## config.mk

```make
export PLATFORM = ihp-sg13g2
export DESIGN_NAME = spi_slave
export DESIGN_NICKNAME = d
export VERILOG_FILES = /design/src/rtl/spi_slave.sv
export SDC_FILE = /design/constraint.sdc
export NUM_CORES = 1
export LEC_CHECK = 0
export CAP_MARGIN = 20
export CORE_MARGIN = 25
export CORE_UTILIZATION = 50
export DETAILED_ROUTE_END_ITERATION = 10
export DONT_BUFFER_PORTS = 1
export PLACE_DENSITY = 0.74
export SETUP_SLACK_MARGIN = 0.1
export SYNTH_ARGS = -nofsm -noshare
export SYNTH_HDL_FRONTEND = slang
export SYNTH_SLANG_ARGS = --single-unit
```

## constraint.sdc

```tcl
create_clock -name clk_i -period 1.2 [get_ports clk_i]
set_input_delay 0.12 -clock clk_i [delete_from_list [all_inputs] [get_ports clk_i]]
set_output_delay 0.12 -clock clk_i [all_outputs]
set_load 0.1 [all_outputs]
```

## src/rtl/spi_slave.sv

```systemverilog
// spi_slave: SPI mode-0 (CPOL=0, CPHA=0) slave, oversampled on clk_i.
// Receives MSB-first words on MOSI and sends a preloaded word on MISO.
// Ports:
//   clk_i, rst_i        system clock, async active-high reset
//   sclk_i, mosi_i,     SPI pins from the master (asynchronous to clk_i)
//   ss_n_i
//   miso_o              serial data to the master
//   din_i, load_i       word to send and its capture strobe
//   dout_o              last fully received word
//   rx_done_tick_o      one-cycle pulse when dout_o updates
//   busy_o              high while selected
//   overrun_o           sticky: word received while the previous one was unacked
//   ack_i               consumer has read dout_o; clears overrun_o
module spi_slave #(
   parameter int unsigned DATA_WIDTH  = 8,
   parameter int unsigned SYNC_STAGES = 2
) (
   input  logic                  clk_i,
   input  logic                  rst_i,
   input  logic                  sclk_i,
   input  logic                  mosi_i,
   input  logic                  ss_n_i,
   output logic                  miso_o,
   input  logic [DATA_WIDTH-1:0] din_i,
   input  logic                  load_i,
   output logic [DATA_WIDTH-1:0] dout_o,
   output logic                  rx_done_tick_o,
   output logic                  busy_o,
   output logic                  overrun_o,
   input  logic                  ack_i
);

   localparam int unsigned CNT_W = (DATA_WIDTH > 2) ? $clog2(DATA_WIDTH) : 1;
   localparam int unsigned RX_W  = DATA_WIDTH - 1;

   typedef enum logic {IDLE, SHIFT} state_t;

   // Synchronisers and edge-detect history
   logic [SYNC_STAGES-1:0] sclk_sync_q, ss_sync_q, mosi_sync_q;
   logic                   sclk_prev_q, ss_prev_q;
   logic                   sclk_s, ss_s, mosi_s;
   logic                   sclk_rise, sclk_fall, ss_fall, ss_rise;

   always_ff @(posedge clk_i or posedge rst_i) begin
      if (rst_i) begin
         sclk_sync_q <= '0;
         ss_sync_q   <= '1;
         mosi_sync_q <= '0;
         sclk_prev_q <= 1'b0;
         ss_prev_q   <= 1'b1;
      end else begin
         sclk_sync_q <= {sclk_sync_q[SYNC_STAGES-2:0], sclk_i};
         ss_sync_q   <= {ss_sync_q[SYNC_STAGES-2:0], ss_n_i};
         mosi_sync_q <= {mosi_sync_q[SYNC_STAGES-2:0], mosi_i};
         sclk_prev_q <= sclk_s;
         ss_prev_q   <= ss_s;
      end
   end

   assign sclk_s    = sclk_sync_q[SYNC_STAGES-1];
   assign ss_s      = ss_sync_q[SYNC_STAGES-1];
   assign mosi_s    = mosi_sync_q[SYNC_STAGES-1];
   assign sclk_rise = sclk_s & ~sclk_prev_q;
   assign sclk_fall = ~sclk_s & sclk_prev_q;
   assign ss_fall   = ~ss_s & ss_prev_q;
   assign ss_rise   = ss_s & ~ss_prev_q;

   // Frame state; tx_shift MSB drives miso_o directly and is zero when idle
   state_t                state_q, state_d;
   logic [DATA_WIDTH-1:0] tx_buf_q, tx_buf_d;
   logic [DATA_WIDTH-1:0] tx_shift_q, tx_shift_d;
   logic [RX_W-1:0]       rx_shift_q, rx_shift_d;
   logic [CNT_W-1:0]      bit_cnt_q, bit_cnt_d;
   logic [DATA_WIDTH-1:0] dout_q, dout_d;
   logic                  tick_q, tick_d;
   logic                  busy_q, busy_d;
   logic                  overrun_q, overrun_d;
   logic                  pending_q, pending_d;

   always_ff @(posedge clk_i or posedge rst_i) begin
      if (rst_i) begin
         state_q    <= IDLE;
         tx_buf_q   <= '0;
         tx_shift_q <= '0;
         rx_shift_q <= '0;
         bit_cnt_q  <= '0;
         dout_q     <= '0;
         tick_q     <= 1'b0;
         busy_q     <= 1'b0;
         overrun_q  <= 1'b0;
         pending_q  <= 1'b0;
      end else begin
         state_q    <= state_d;
         tx_buf_q   <= tx_buf_d;
         tx_shift_q <= tx_shift_d;
         rx_shift_q <= rx_shift_d;
         bit_cnt_q  <= bit_cnt_d;
         dout_q     <= dout_d;
         tick_q     <= tick_d;
         busy_q     <= busy_d;
         overrun_q  <= overrun_d;
         pending_q  <= pending_d;
      end
   end

   // Next-state and datapath
   always_comb begin
      state_d    = state_q;
      tx_buf_d   = tx_buf_q;
      tx_shift_d = tx_shift_q;
      rx_shift_d = rx_shift_q;
      bit_cnt_d  = bit_cnt_q;
      dout_d     = dout_q;
      tick_d     = 1'b0;
      overrun_d  = overrun_q;
      pending_d  = pending_q;

      if (load_i) tx_buf_d = din_i;

      case (state_q)
         IDLE: begin
            if (ss_fall) begin
               state_d    = SHIFT;
               tx_shift_d = tx_buf_q;
               rx_shift_d = '0;
               bit_cnt_d  = '0;
            end
         end
         SHIFT: begin
            if (ss_rise) begin
               state_d    = IDLE;
               tx_shift_d = '0;
               bit_cnt_d  = '0;
            end else if (sclk_rise) begin
               rx_shift_d = RX_W'({rx_shift_q, mosi_s});
               if (bit_cnt_q == CNT_W'(DATA_WIDTH - 1)) begin
                  dout_d    = {rx_shift_q, mosi_s};
                  tick_d    = 1'b1;
                  bit_cnt_d = '0;
               end else begin
                  bit_cnt_d = bit_cnt_q + CNT_W'(1);
               end
            end else if (sclk_fall) begin
               // A zero count after a fall means the word just completed: start the next one
               if (bit_cnt_q == '0) tx_shift_d = tx_buf_q;
               else                 tx_shift_d = {tx_shift_q[DATA_WIDTH-2:0], 1'b0};
            end
         end
         default: state_d = IDLE;
      endcase

      busy_d = (state_d == SHIFT);

      // pending tracks an unacknowledged tick; an ack coincident with a tick acks it
      if (ack_i) begin
         overrun_d = 1'b0;
         pending_d = 1'b0;
      end else if (tick_d) begin
         if (pending_q) overrun_d = 1'b1;
         pending_d = 1'b1;
      end
   end

   assign miso_o         = tx_shift_q[DATA_WIDTH-1];
   assign dout_o         = dout_q;
   assign rx_done_tick_o = tick_q;
   assign busy_o         = busy_q;
   assign overrun_o      = overrun_q;

endmodule
```

# ---- Yosys cells after proc, flatten, opt, wreduce, memory -nomap -nowiden
# Index checks and enable logic that the tools add are counted.
dict set report word_totals {
  register_bits 46
  in_bits 15
  out_inout_bits 12
  word_cells 67
}
dict set report classes {
  n_bitwise 10
  eq_ne 7
  addsub 1
  n_reduce_logical 8
  n_mux 27
}
# operator n
set ops {}
lappend ops {{8-bit 2-to-1 mux} 5}
lappend ops {{7-bit 2-to-1 mux} 3}
lappend ops {{8-bit one-hot mux with 2 select lines} 1}
lappend ops {{7-bit one-hot mux with 2 select lines} 1}
lappend ops {{3-bit 2-to-1 mux} 4}
lappend ops {{1-bit 2-to-1 mux} 11}
lappend ops {{3-bit != test (second input constant)} 3}
lappend ops {{2-bit != test (second input constant)} 3}
lappend ops {{1-bit NOT} 6}
lappend ops {{3-bit one-hot mux with 2 select lines} 1}
lappend ops {{3-bit AND reduction} 2}
lappend ops {{1-bit bitwise AND} 4}
lappend ops {{2-bit AND reduction} 2}
lappend ops {{4-bit AND reduction} 1}
lappend ops {{2-bit nonzero test} 2}
lappend ops {{3-bit by 1-bit adder with 3-bit output (second input constant)} 1}
lappend ops {{3-bit equality test (second input constant)} 1}
lappend ops {{3-bit zero test} 1}
lappend ops {{1-bit one-hot mux with 2 select lines} 1}

# ---- Logic depth before layout (Yosys ltp)
# Gate-level depths: netlist of run 1.
dict set report depth {
  depth_word 7
  mapped_depth 5
  depth_no_buf 4
}

# ---- Least setup slack after synthesis of run 1
# OpenSTA, ideal clock, no wires.
dict set report synth_timing {
  path_type {flip-flop to flip-flop}
  from {register busy_o (netlist name)}
  to {register dout_q[0], in the netlist dout_o[0]}
  slack_ps -81
  setup_time_ps 126
  path_stages_with_launch 5
  period_less_slack_ps 1281
  n_path_buf 1
  arrival_time_ps 1155
  required_ps 1074
  path_cell_list {dfrbpq_1 inv_1 nor4_2 buf_8 mux2_1}
}
# item line_no
set synth_lines {}
lappend synth_lines {{end signal, assigned} 98} ;# dout_q <= dout_d;
lappend synth_lines {{end, declared} 74} ;# logic [DATA_WIDTH-1:0] dout_q, dout_d;

# ---- Final worst setup path of run 1
dict set report layout_timing {
  from {register sclk_sync_q[1]}
  to {register dout_q[2], in the netlist dout_o[2]}
}
dict set report layout_via {
  elab_chain_cells 2
}
# item line_no
set layout_lines {}
lappend layout_lines {{start, declared} 39} ;# logic [SYNC_STAGES-1:0] sclk_sync_q, ss_sync_q, mosi_sync_q;
lappend layout_lines {{start signal, assigned} 52} ;# sclk_sync_q <= {sclk_sync_q[SYNC_STAGES-2:0], sclk_i};
lappend layout_lines {{1-bit bitwise AND} 63} ;# assign sclk_rise = sclk_s & ~sclk_prev_q;
lappend layout_lines {{4-bit AND reduction (no line)} -}
# No other way between the ends.
# A chain may end at the register's enable or synchronous reset.

==> results.cfg, run 1 <==
[run_status]
status = complete, no violations

[die]
fp.dieH_um = 133.4
fp.coreArea_um2 = 6554
rows = 21
initial_core_util_pct = 53.10
fp.dieArea_um2 = 17800
die_w_um = 133.4
ioPinCount = 27
n_tap_cell = 0

[worst_setup_path]
r2r-end = dout_o[2]
path_class = reg -> reg
cp-end-kind = register
arrival_ps = 1140
slowest_stage = dfrbpq_2
ff2ff_path_depth = 4
r2r-start = sclk_sync_q[1]
critPathBufInv = 1
path_cells = nand3b_1, nor4_2, buf_4, mux2_1
crit_family = simple AND/OR/NAND/NOR gates
max_stage_delay_ps = 210
r2r_setup_slack_ps = 170
startpoint_type = register
required_ps = 1310
path_max_fanout = 7

[pwr]
p_sw_share_pct = 17.28
power_frac_seq_pct = 70.1
leakage_nw = 183.6
peakVddDrop_v = 0.007174
comb_power_share_pct = 10.1
internal-power_mw = 2.736
switchingPower_mw = 0.5717
clkPwrFrac_pct = 19.8
power.density_nw_per_um2 = 814.9

[synth]
synth_seq_cells = 46
synth_nets = 174
ys_seq_area_share_pct = 64.75
synth_area_um2 = 3480
synth_cell_types = 21
synthCells = 159
avgSynthCellArea_um2 = 21.89
yosysWarnings = 1
synth_area_leaders = dfrbpq_1, mux2_1, o21ai_1, nand4_1, inv_1
yosys.area.top_type = dfrbpq_1
synth_top_area_share_pct = 64.75

[detailed_routing]
metal2Wirelength_um = 3082
drt-initial-drc-count = 83
drt-total-wl_um = 5560
wl_metal4_um = 171
drc_errors = 0
drt_first_pass_iters = 4
via_per_inst = 6.222
wl_metal3_um = 2290
ant_nets = 0
vias = 1319
drt-wirelength-per-cell_um = 26.23

[place]
dp_hpwl_um = 3774
dpl_cell_area_um2 = 3616
place.port_buffers = 0
dpl_worst_slack_ps = 91.43
dp.cells = 179
place_congestion = 0.4949

[timing]
drv_fanout = 0
rsz0062_at_grt = yes
hold_viol = 0
tightestPinTransition_ps = 431.1
finalSetupViolations = 0
fin_setup_tns_ps = 0
worst_slack_ps = 166.4
final.min_clock_period_ps = 1034
fmax_ghz = 0.9675
slew_headroom_pct = 82.81
maxSlewViolCount = 0
period_share_pct = 86.14
fin_skew_ps = 5.153

[final_layout]
fin_nets = 222
final_common_cell = dfrbpq_1
diodes = 0
area_growth_pct = 16.63
final_area_um2 = 4059
nFillCells = 308
drive_gt1_share_pct = 9.906
most-common-layout-cells = dfrbpq_1, buf_1, mux2_1, o21ai_1, inv_1
post-route-util_pct = 61.93
fin_cells = 212

[grt]
antenna_found_initial = 0
grt_max_degree = 14
grt_overflow_total = 0
grt_pass1_vias = 1310
grt_first_pass_wirelength_um = 8676
grt.total_usage_pct = 4.545

[min_path]
hold_path.class = in -> reg
min_path_cells = 1
hp-start = load_i
hold_end = tx_buf_q[0]

[clocking]
clk_pin_slew_worst_paths_ps = 40
clock_sinks = 46
cts.htree.levels = 3
cts_buffer_depth = 2
cts_tree = built
clk_root_buffer_cell = buf_4
clk_latency_ps = 230
cts_buffers = 9

[job]
cap_violations = 0
## state kept, by name, summed over array words and instances (netlist names), 2 cells and up
register	flops
tx_buf_q	8
dout_o	8
sclk_sync_q	2
bit_cnt_q	3
rx_shift_q	7
tx_shift_q	8
ss_sync_q	2
mosi_sync_q	2
## worst max path at each step
stage	start	end	slack, ps	cells after the start
3_3_place_gp	sclk_sync_q[1]	dout_o[0]	150	4
6_report	sclk_sync_q[1]	dout_o[2]	170	4
3_5_place_dp	sclk_sync_q[1]	dout_o[2]	90	4
4_1_cts	sclk_sync_q[1]	dout_o[2]	120	4
5_1_grt	sclk_sync_q[1]	dout_o[2]	90	4
2_1_floorplan	busy_o	dout_o[0]	120	4
## layer usage
layer / up-vias / GRT usage, % / part of all wire [%]
Metal1: 688 / - / -
Metal4: 2 / 0 / 3.1
Metal5: - / 0 / 0.29
Metal3: 42 / 6.560 / 41
Metal2: 587 / 12.30 / 55
## cells by family after synthesis
family                 after synthesis  synth area share, %
DFF                                 46                64.75
muxes                               24                12.51
and+or+nand+nor                     40                10.84
buffers and inverters               21                4.171
AOI/OAI and AO/OA                   28                7.716
## through the flow
| step | power, mW | hold WS [ps] |
|---|---|---|
| 2_1_floorplan | 2.562 | 152.2 |
| 3_3_place_gp | 2.617 | 152.6 |
| 3_5_place_dp | 2.633 | 152.6 |
| 4_1_cts | 3.322 | 2.226 |
| 5_1_grt | 3.439 | -2.987 |
| 6_report | 3.308 | 30.56 |
## Yosys cell counts (all sizes together)
library cell and instances:
nor3 3, nor2 5, o21ai 17, nor4 1
nand4 8, inv 14, dfrbpq 46, a221oi 1
nand2 8, nor2b 3, mux2 24, or3 1
nand3b 2, buf 7, a21o 1, nand2b 2
a21oi 9, and2 7
## layout make-up
cell class | instances | area, µm² | share of cell area (%)
repair buffers | 44 | 460.9 | 11.35
clock inverters | 2 | 10.89 | 0.2682
inverters | 14 | 78.02 | 1.922
multi-input cells | 92 | 1083 | 26.69
flip-flops and latches | 46 | 2259 | 55.65
clock buffers | 14 | 166.9 | 4.113
## repair_timing
action,4_1_cts,5_1_grt
gates cloned,0,0
resized for setup,1,5
setup endpoints to repair,6,15
pin swaps,0,2
endpoints found under the hold margin,12,2
hold buffers,12,2
setup buffers,0,1
## power groups by stage
stage,Clock (mW),Combinational [mW],Sequential (mW)
floorplan,0,0.193,2.37
global placement,0,0.284,2.33
detailed placement,0,0.291,2.34
CTS,0.681,0.323,2.32
global route,0.747,0.361,2.33
finish,0.656,0.333,2.32
No activity file was read; power rests on OpenSTA's default activity.
==> run 2: changes to the inputs <==
--- a/config.mk
+++ b/config.mk
@@ -10,7 +10,7 @@
 export CORE_UTILIZATION = 50
 export DETAILED_ROUTE_END_ITERATION = 10
 export DONT_BUFFER_PORTS = 1
-export PLACE_DENSITY = 0.74
+export PLACE_DENSITY = 0.71
 export SETUP_SLACK_MARGIN = 0.1
 export SYNTH_ARGS = -nofsm -noshare
 export SYNTH_HDL_FRONTEND = slang
==> constraint.sdc (replaced) <==
create_clock -name clk_i -period 0.8 [get_ports clk_i]
set_input_delay 0.08 -clock clk_i [delete_from_list [all_inputs] [get_ports clk_i]]
set_output_delay 0.08 -clock clk_i [all_outputs]
set_load 0.1 [all_outputs]
==> results.cfg, run 2 (synthesis gave the netlist of run 1 again) <==
[die]
fp.dieH_um = 133.4
die_w_um = 133.4
rows = 21
fp.coreArea_um2 = 6554
ioPinCount = 27
fp.dieArea_um2 = 17800
n_tap_cell = 0
initial_core_util_pct = 53.10

[final_layout]
most-common-layout-cells = dfrbpq_1, buf_1, mux2_1, o21ai_1, buf_8
post-route-util_pct = 71.04
area_growth_pct = 33.79
final_common_cell = dfrbpq_1
multiInputGateArea_um2 = 1139
seqCellArea_um2 = 2261
diodes = 0
drive_gt1_share_pct = 25.73
final_area_um2 = 4656
fin_nets = 251
fin_cells = 241
nFillCells = 274

[clocking]
cts_buffers = 9
cts.htree.levels = 3
cts_buffer_depth = 2
clk_root_buffer_cell = buf_4
cts_tree = built
clk_latency_ps = 230
clock_sinks = 46
clk_pin_slew_worst_paths_ps = 50

[worst_setup_path]
arrival_ps = 1050
cp-end-kind = register
path_max_fanout = 8
startpoint_type = register
required_ps = 910
r2r_setup_slack_ps = -140
path_class = reg -> reg

[job]
cap_violations = 0

[grt]
grt_max_degree = 16
grt.total_usage_pct = 4.874
grt_first_pass_wirelength_um = 9684
grt_pass1_vias = 1526
antenna_found_initial = 0
grt_overflow_total = 0

[detailed_routing]
drt_first_pass_iters = 4
drt-total-wl_um = 6055
ant_nets = 0
drc_errors = 0
wl_metal4_um = 56
drt-initial-drc-count = 73
drt-wirelength-per-cell_um = 25.12
wl_metal3_um = 2428
via_per_inst = 5.880
vias = 1417
metal2Wirelength_um = 3571

[timing]
drv_fanout = 0
period_share_pct = 117.9
maxSlewViolCount = 0
fin_skew_ps = 6.660
finalSetupViolations = 28
holdWs_ps = 50.36
hold_viol = 0
tightestPinTransition_ps = 210.7
fin_setup_tns_ps = -3468
worst_slack_ps = -142.9
slew_headroom_pct = 91.60
fmax_ghz = 1.061
final.min_clock_period_ps = 942.9
rsz0062_at_grt = yes

[pwr]
power_frac_seq_pct = 67.5
clkPwrFrac_pct = 19.4
peakVddDrop_v = 0.01639
internal-power_mw = 4.233
p_total_mw = 5.152
p_sw_share_pct = 17.84
switchingPower_mw = 0.9191
power.density_nw_per_um2 = 1107
comb_power_share_pct = 13.2
leakage_nw = 159.8

[place]
dpl_worst_slack_ps = -179.6
dp.cells = 199
dpl_cell_area_um2 = 3910
dp_hpwl_um = 4225
place.port_buffers = 0
place_congestion = 0.4722

[run_status]
failed_checks = setup timing
status = complete, but fails checks

[min_path]
hold_path.class = in -> async
run 2: cell count changes in the layout (fill, tap and decap cells not counted), sizes merged:
cell	change
buf	+30
dlygate4sd3	-1
run 2: power groups by stage:
stage,clock network (mW),registers [mW],logic [mW]
CTS,1.01,3.47,0.621
finish,0.998,3.48,0.679
global route,1.10,3.49,0.730
global placement,0,3.50,0.504
detailed placement,0,3.51,0.520
floorplan,0,3.56,0.335
run 2: path summary, 6_finish.rpt:
check,startpoint,end,cells past startpoint
setup / recovery,sclk_prev_q,dout_o[2],4
hold / removal,rst_i,tx_shift_q[4],1
setup reg to reg,sclk_prev_q,dout_o[2],4
hold reg to reg,ss_sync_q[0],ss_sync_q[1],0
max in group asynchronous,rst_i,dout_o[4],3
min in group clk_i,ss_sync_q[0],ss_sync_q[1],0
run 2: metal layers:
layer	share of wire [%]	global-route usage (%)	up-vias
Metal5	0	0	-
Metal2	59	13.21	654
Metal4	0.92	0	0
Metal3	40	7.020	18
Metal1	-	-	745
run 2: critical path: stages (launching register included):
cell and delay [ps]:
dfrbpq_2 190, nand3b_1 140, nor4_2 200, buf_8 140
mux2_1 160
run 2: timing repair:
item	4_1_cts	5_1_grt
resized for setup	23	17
hold buffers	13	0
pin swaps	3	5
endpoints found under the setup margin	41	42
setup buffers	9	2
hold endpoints to repair	13	0
run 2: cell type report:
type / count / share of cell area, %
flip-flops and latches: 46 / 48.56
clock buffers: 14 / 3.585
repair buffers: 73 / 21.28
multi-input cells: 92 / 24.47
inverters: 14 / 1.871
clock inverters: 2 / 0.2338
==> run 3: changes to the inputs <==
--- a/config.mk
+++ b/config.mk
@@ -8,6 +8,7 @@
 export CAP_MARGIN = 20
 export CORE_MARGIN = 25
 export CORE_UTILIZATION = 50
+export CTS_BUF_LIST = sg13g2_buf_2
 export DETAILED_ROUTE_END_ITERATION = 10
 export DONT_BUFFER_PORTS = 1
 export PLACE_DENSITY = 0.71
==> results.cfg, run 3 (synthesis gave the netlist of run 1 again) <==
[die]
die_w_um = 133.4
rows = 21
n_tap_cell = 0
fp.coreArea_um2 = 6554
fp.dieArea_um2 = 17800
fp.dieH_um = 133.4
initial_core_util_pct = 53.10
ioPinCount = 27

[grt]
grt_max_degree = 16
grt_pass1_vias = 1549
grt.total_usage_pct = 5.106
grt_first_pass_wirelength_um = 10070
grt_overflow_total = 0
antenna_found_initial = 0

[run_status]
failed_checks = setup timing
status = complete, but fails checks

[detailed_routing]
via_per_inst = 5.781
drt-wirelength-per-cell_um = 24.84
drt-total-wl_um = 6234
ant_nets = 0
drt_first_pass_iters = 4
drc_errors = 0
vias = 1451
drt-initial-drc-count = 75

[clocking]
cts.htree.levels = 3
clk_pin_slew_worst_paths_ps = 80
clock_sinks = 46
cts_buffers = 9
clk_latency_ps = 260
clk_root_buffer_cell = buf_2
cts_tree = built
cts_buffer_depth = 2

[worst_setup_path]
path_class = reg -> reg
cp-end-kind = register
path_max_fanout = 7
startpoint_type = register
arrival_ps = 1100
required_ps = 930

[timing]
tightestPinTransition_ps = 212.2
rsz0062_at_grt = yes
hold_viol = 0
worst_slack_ps = -172.2
drv_fanout = 0
period_share_pct = 121.5
fin_skew_ps = 13.68
slew_headroom_pct = 91.54
maxSlewViolCount = 0
final.min_clock_period_ps = 972.2
fmax_ghz = 1.029
finalSetupViolations = 29

[pwr]
leakage_nw = 156.0
p_total_mw = 4.988
power.density_nw_per_um2 = 1043
peakVddDrop_v = 0.009926

[final_layout]
final_common_cell = buf_1
drive_gt1_share_pct = 30.68
nFillCells = 267
most-common-layout-cells = buf_1, dfrbpq_1, buf_2, mux2_1
post-route-util_pct = 72.95
area_growth_pct = 37.38
fin_nets = 261
diodes = 0

[place]
place_congestion = 0.4722
dp_hpwl_um = 4225
place.port_buffers = 0
dpl_worst_slack_ps = -179.6

[job]
cap_violations = 0

[min_path]
hold_path.class = in -> async
[run 3: cell types whose count changed in the layout (fill, tap and decap cells not counted)]
cell      before  now
a21oi_1        3    2
a21oi_2        6    7
dfrbpq_1      42   31
buf_1         33   38
nor2b_1        2    3
dfrbpq_2       4   15
buf_2         12   25
buf_16         1    3
nor2b_2        1    0
nand2b_1       1    2
buf_4         12    1
nand2b_2       1    0
buf_8         16   17
[run 3: critical path, stage by stage, from the launching register on]
cell and delay (ps):
dfrbpq_2 210, buf_1 70, nand3b_1 140, nor2_1 120, a21oi_2 60, buf_8 100, mux2_1 130
[run 3: per-layer routing]
| layer | track usage, % | vias to the layer above | wire length, µm |
|---|---|---|---|
| Metal5 | 0 | - | 0 |
| Metal1 | - | 763 | - |
| Metal4 | 0 | 0 | 157 |
| Metal2 | 14.24 | 654 | 3653 |
| Metal3 | 7.040 | 34 | 2424 |
[run 3: final timing paths]
kind                                start        endpoint  slack (ps)  cells past startpoint
max                        sclk_sync_q[1]   rx_shift_q[2]        -170                      6
min                                 rst_i  sclk_sync_q[0]          20                      1
max reg2reg                sclk_sync_q[1]   rx_shift_q[2]        -170                      6
min reg2reg                  ss_sync_q[0]    ss_sync_q[1]         190                      0
max in group asynchronous           rst_i   rx_shift_q[4]         480                      3
min in group clk_i           ss_sync_q[0]    ss_sync_q[1]         190                      0
[run 3: cell type report]
class	count	area, µm²	area share (%)
Timing Repair Buffer	83	1139	23.83
Sequential cell	46	2281	47.70
Clock inverter	2	10.89	0.2277
Clock buffer	14	127.0	2.657
Multi-Input combinational cell	92	1136	23.76
Inverter	14	87.09	1.822
[run 3: power breakdown]
| part | total [mW] | switching (mW) | internal (mW) |
|---|---|---|---|
| logic | 0.684 | 0.321 | 0.362 |
| clock network | 0.843 | 0.494 | 0.348 |
| registers | 3.46 | 0.0897 | 3.37 |
[run 3: timing repair]
action | in CTS | in global routing
pin swaps | 5 | 2
hold buffers | 13 | 0
setup endpoints to repair | 41 | 42
resized for setup | 39 | 17
setup buffers | 12 | 9
hold endpoints to repair | 13 | 0
[run 3: through the flow]
step	area [µm²]	std cells	hold WS [ps]	setup TNS, ps
4_1_cts	4600	240	12.48	-3402
3_5_place_dp	3910	199	112.6	-3445
6_report	4781	251	15.49	-3598
5_1_grt	4781	251	0.7042	-5317
2_1_floorplan	3583	159	112.2	-5068
3_3_place_gp	3910	199	112.5	-2745
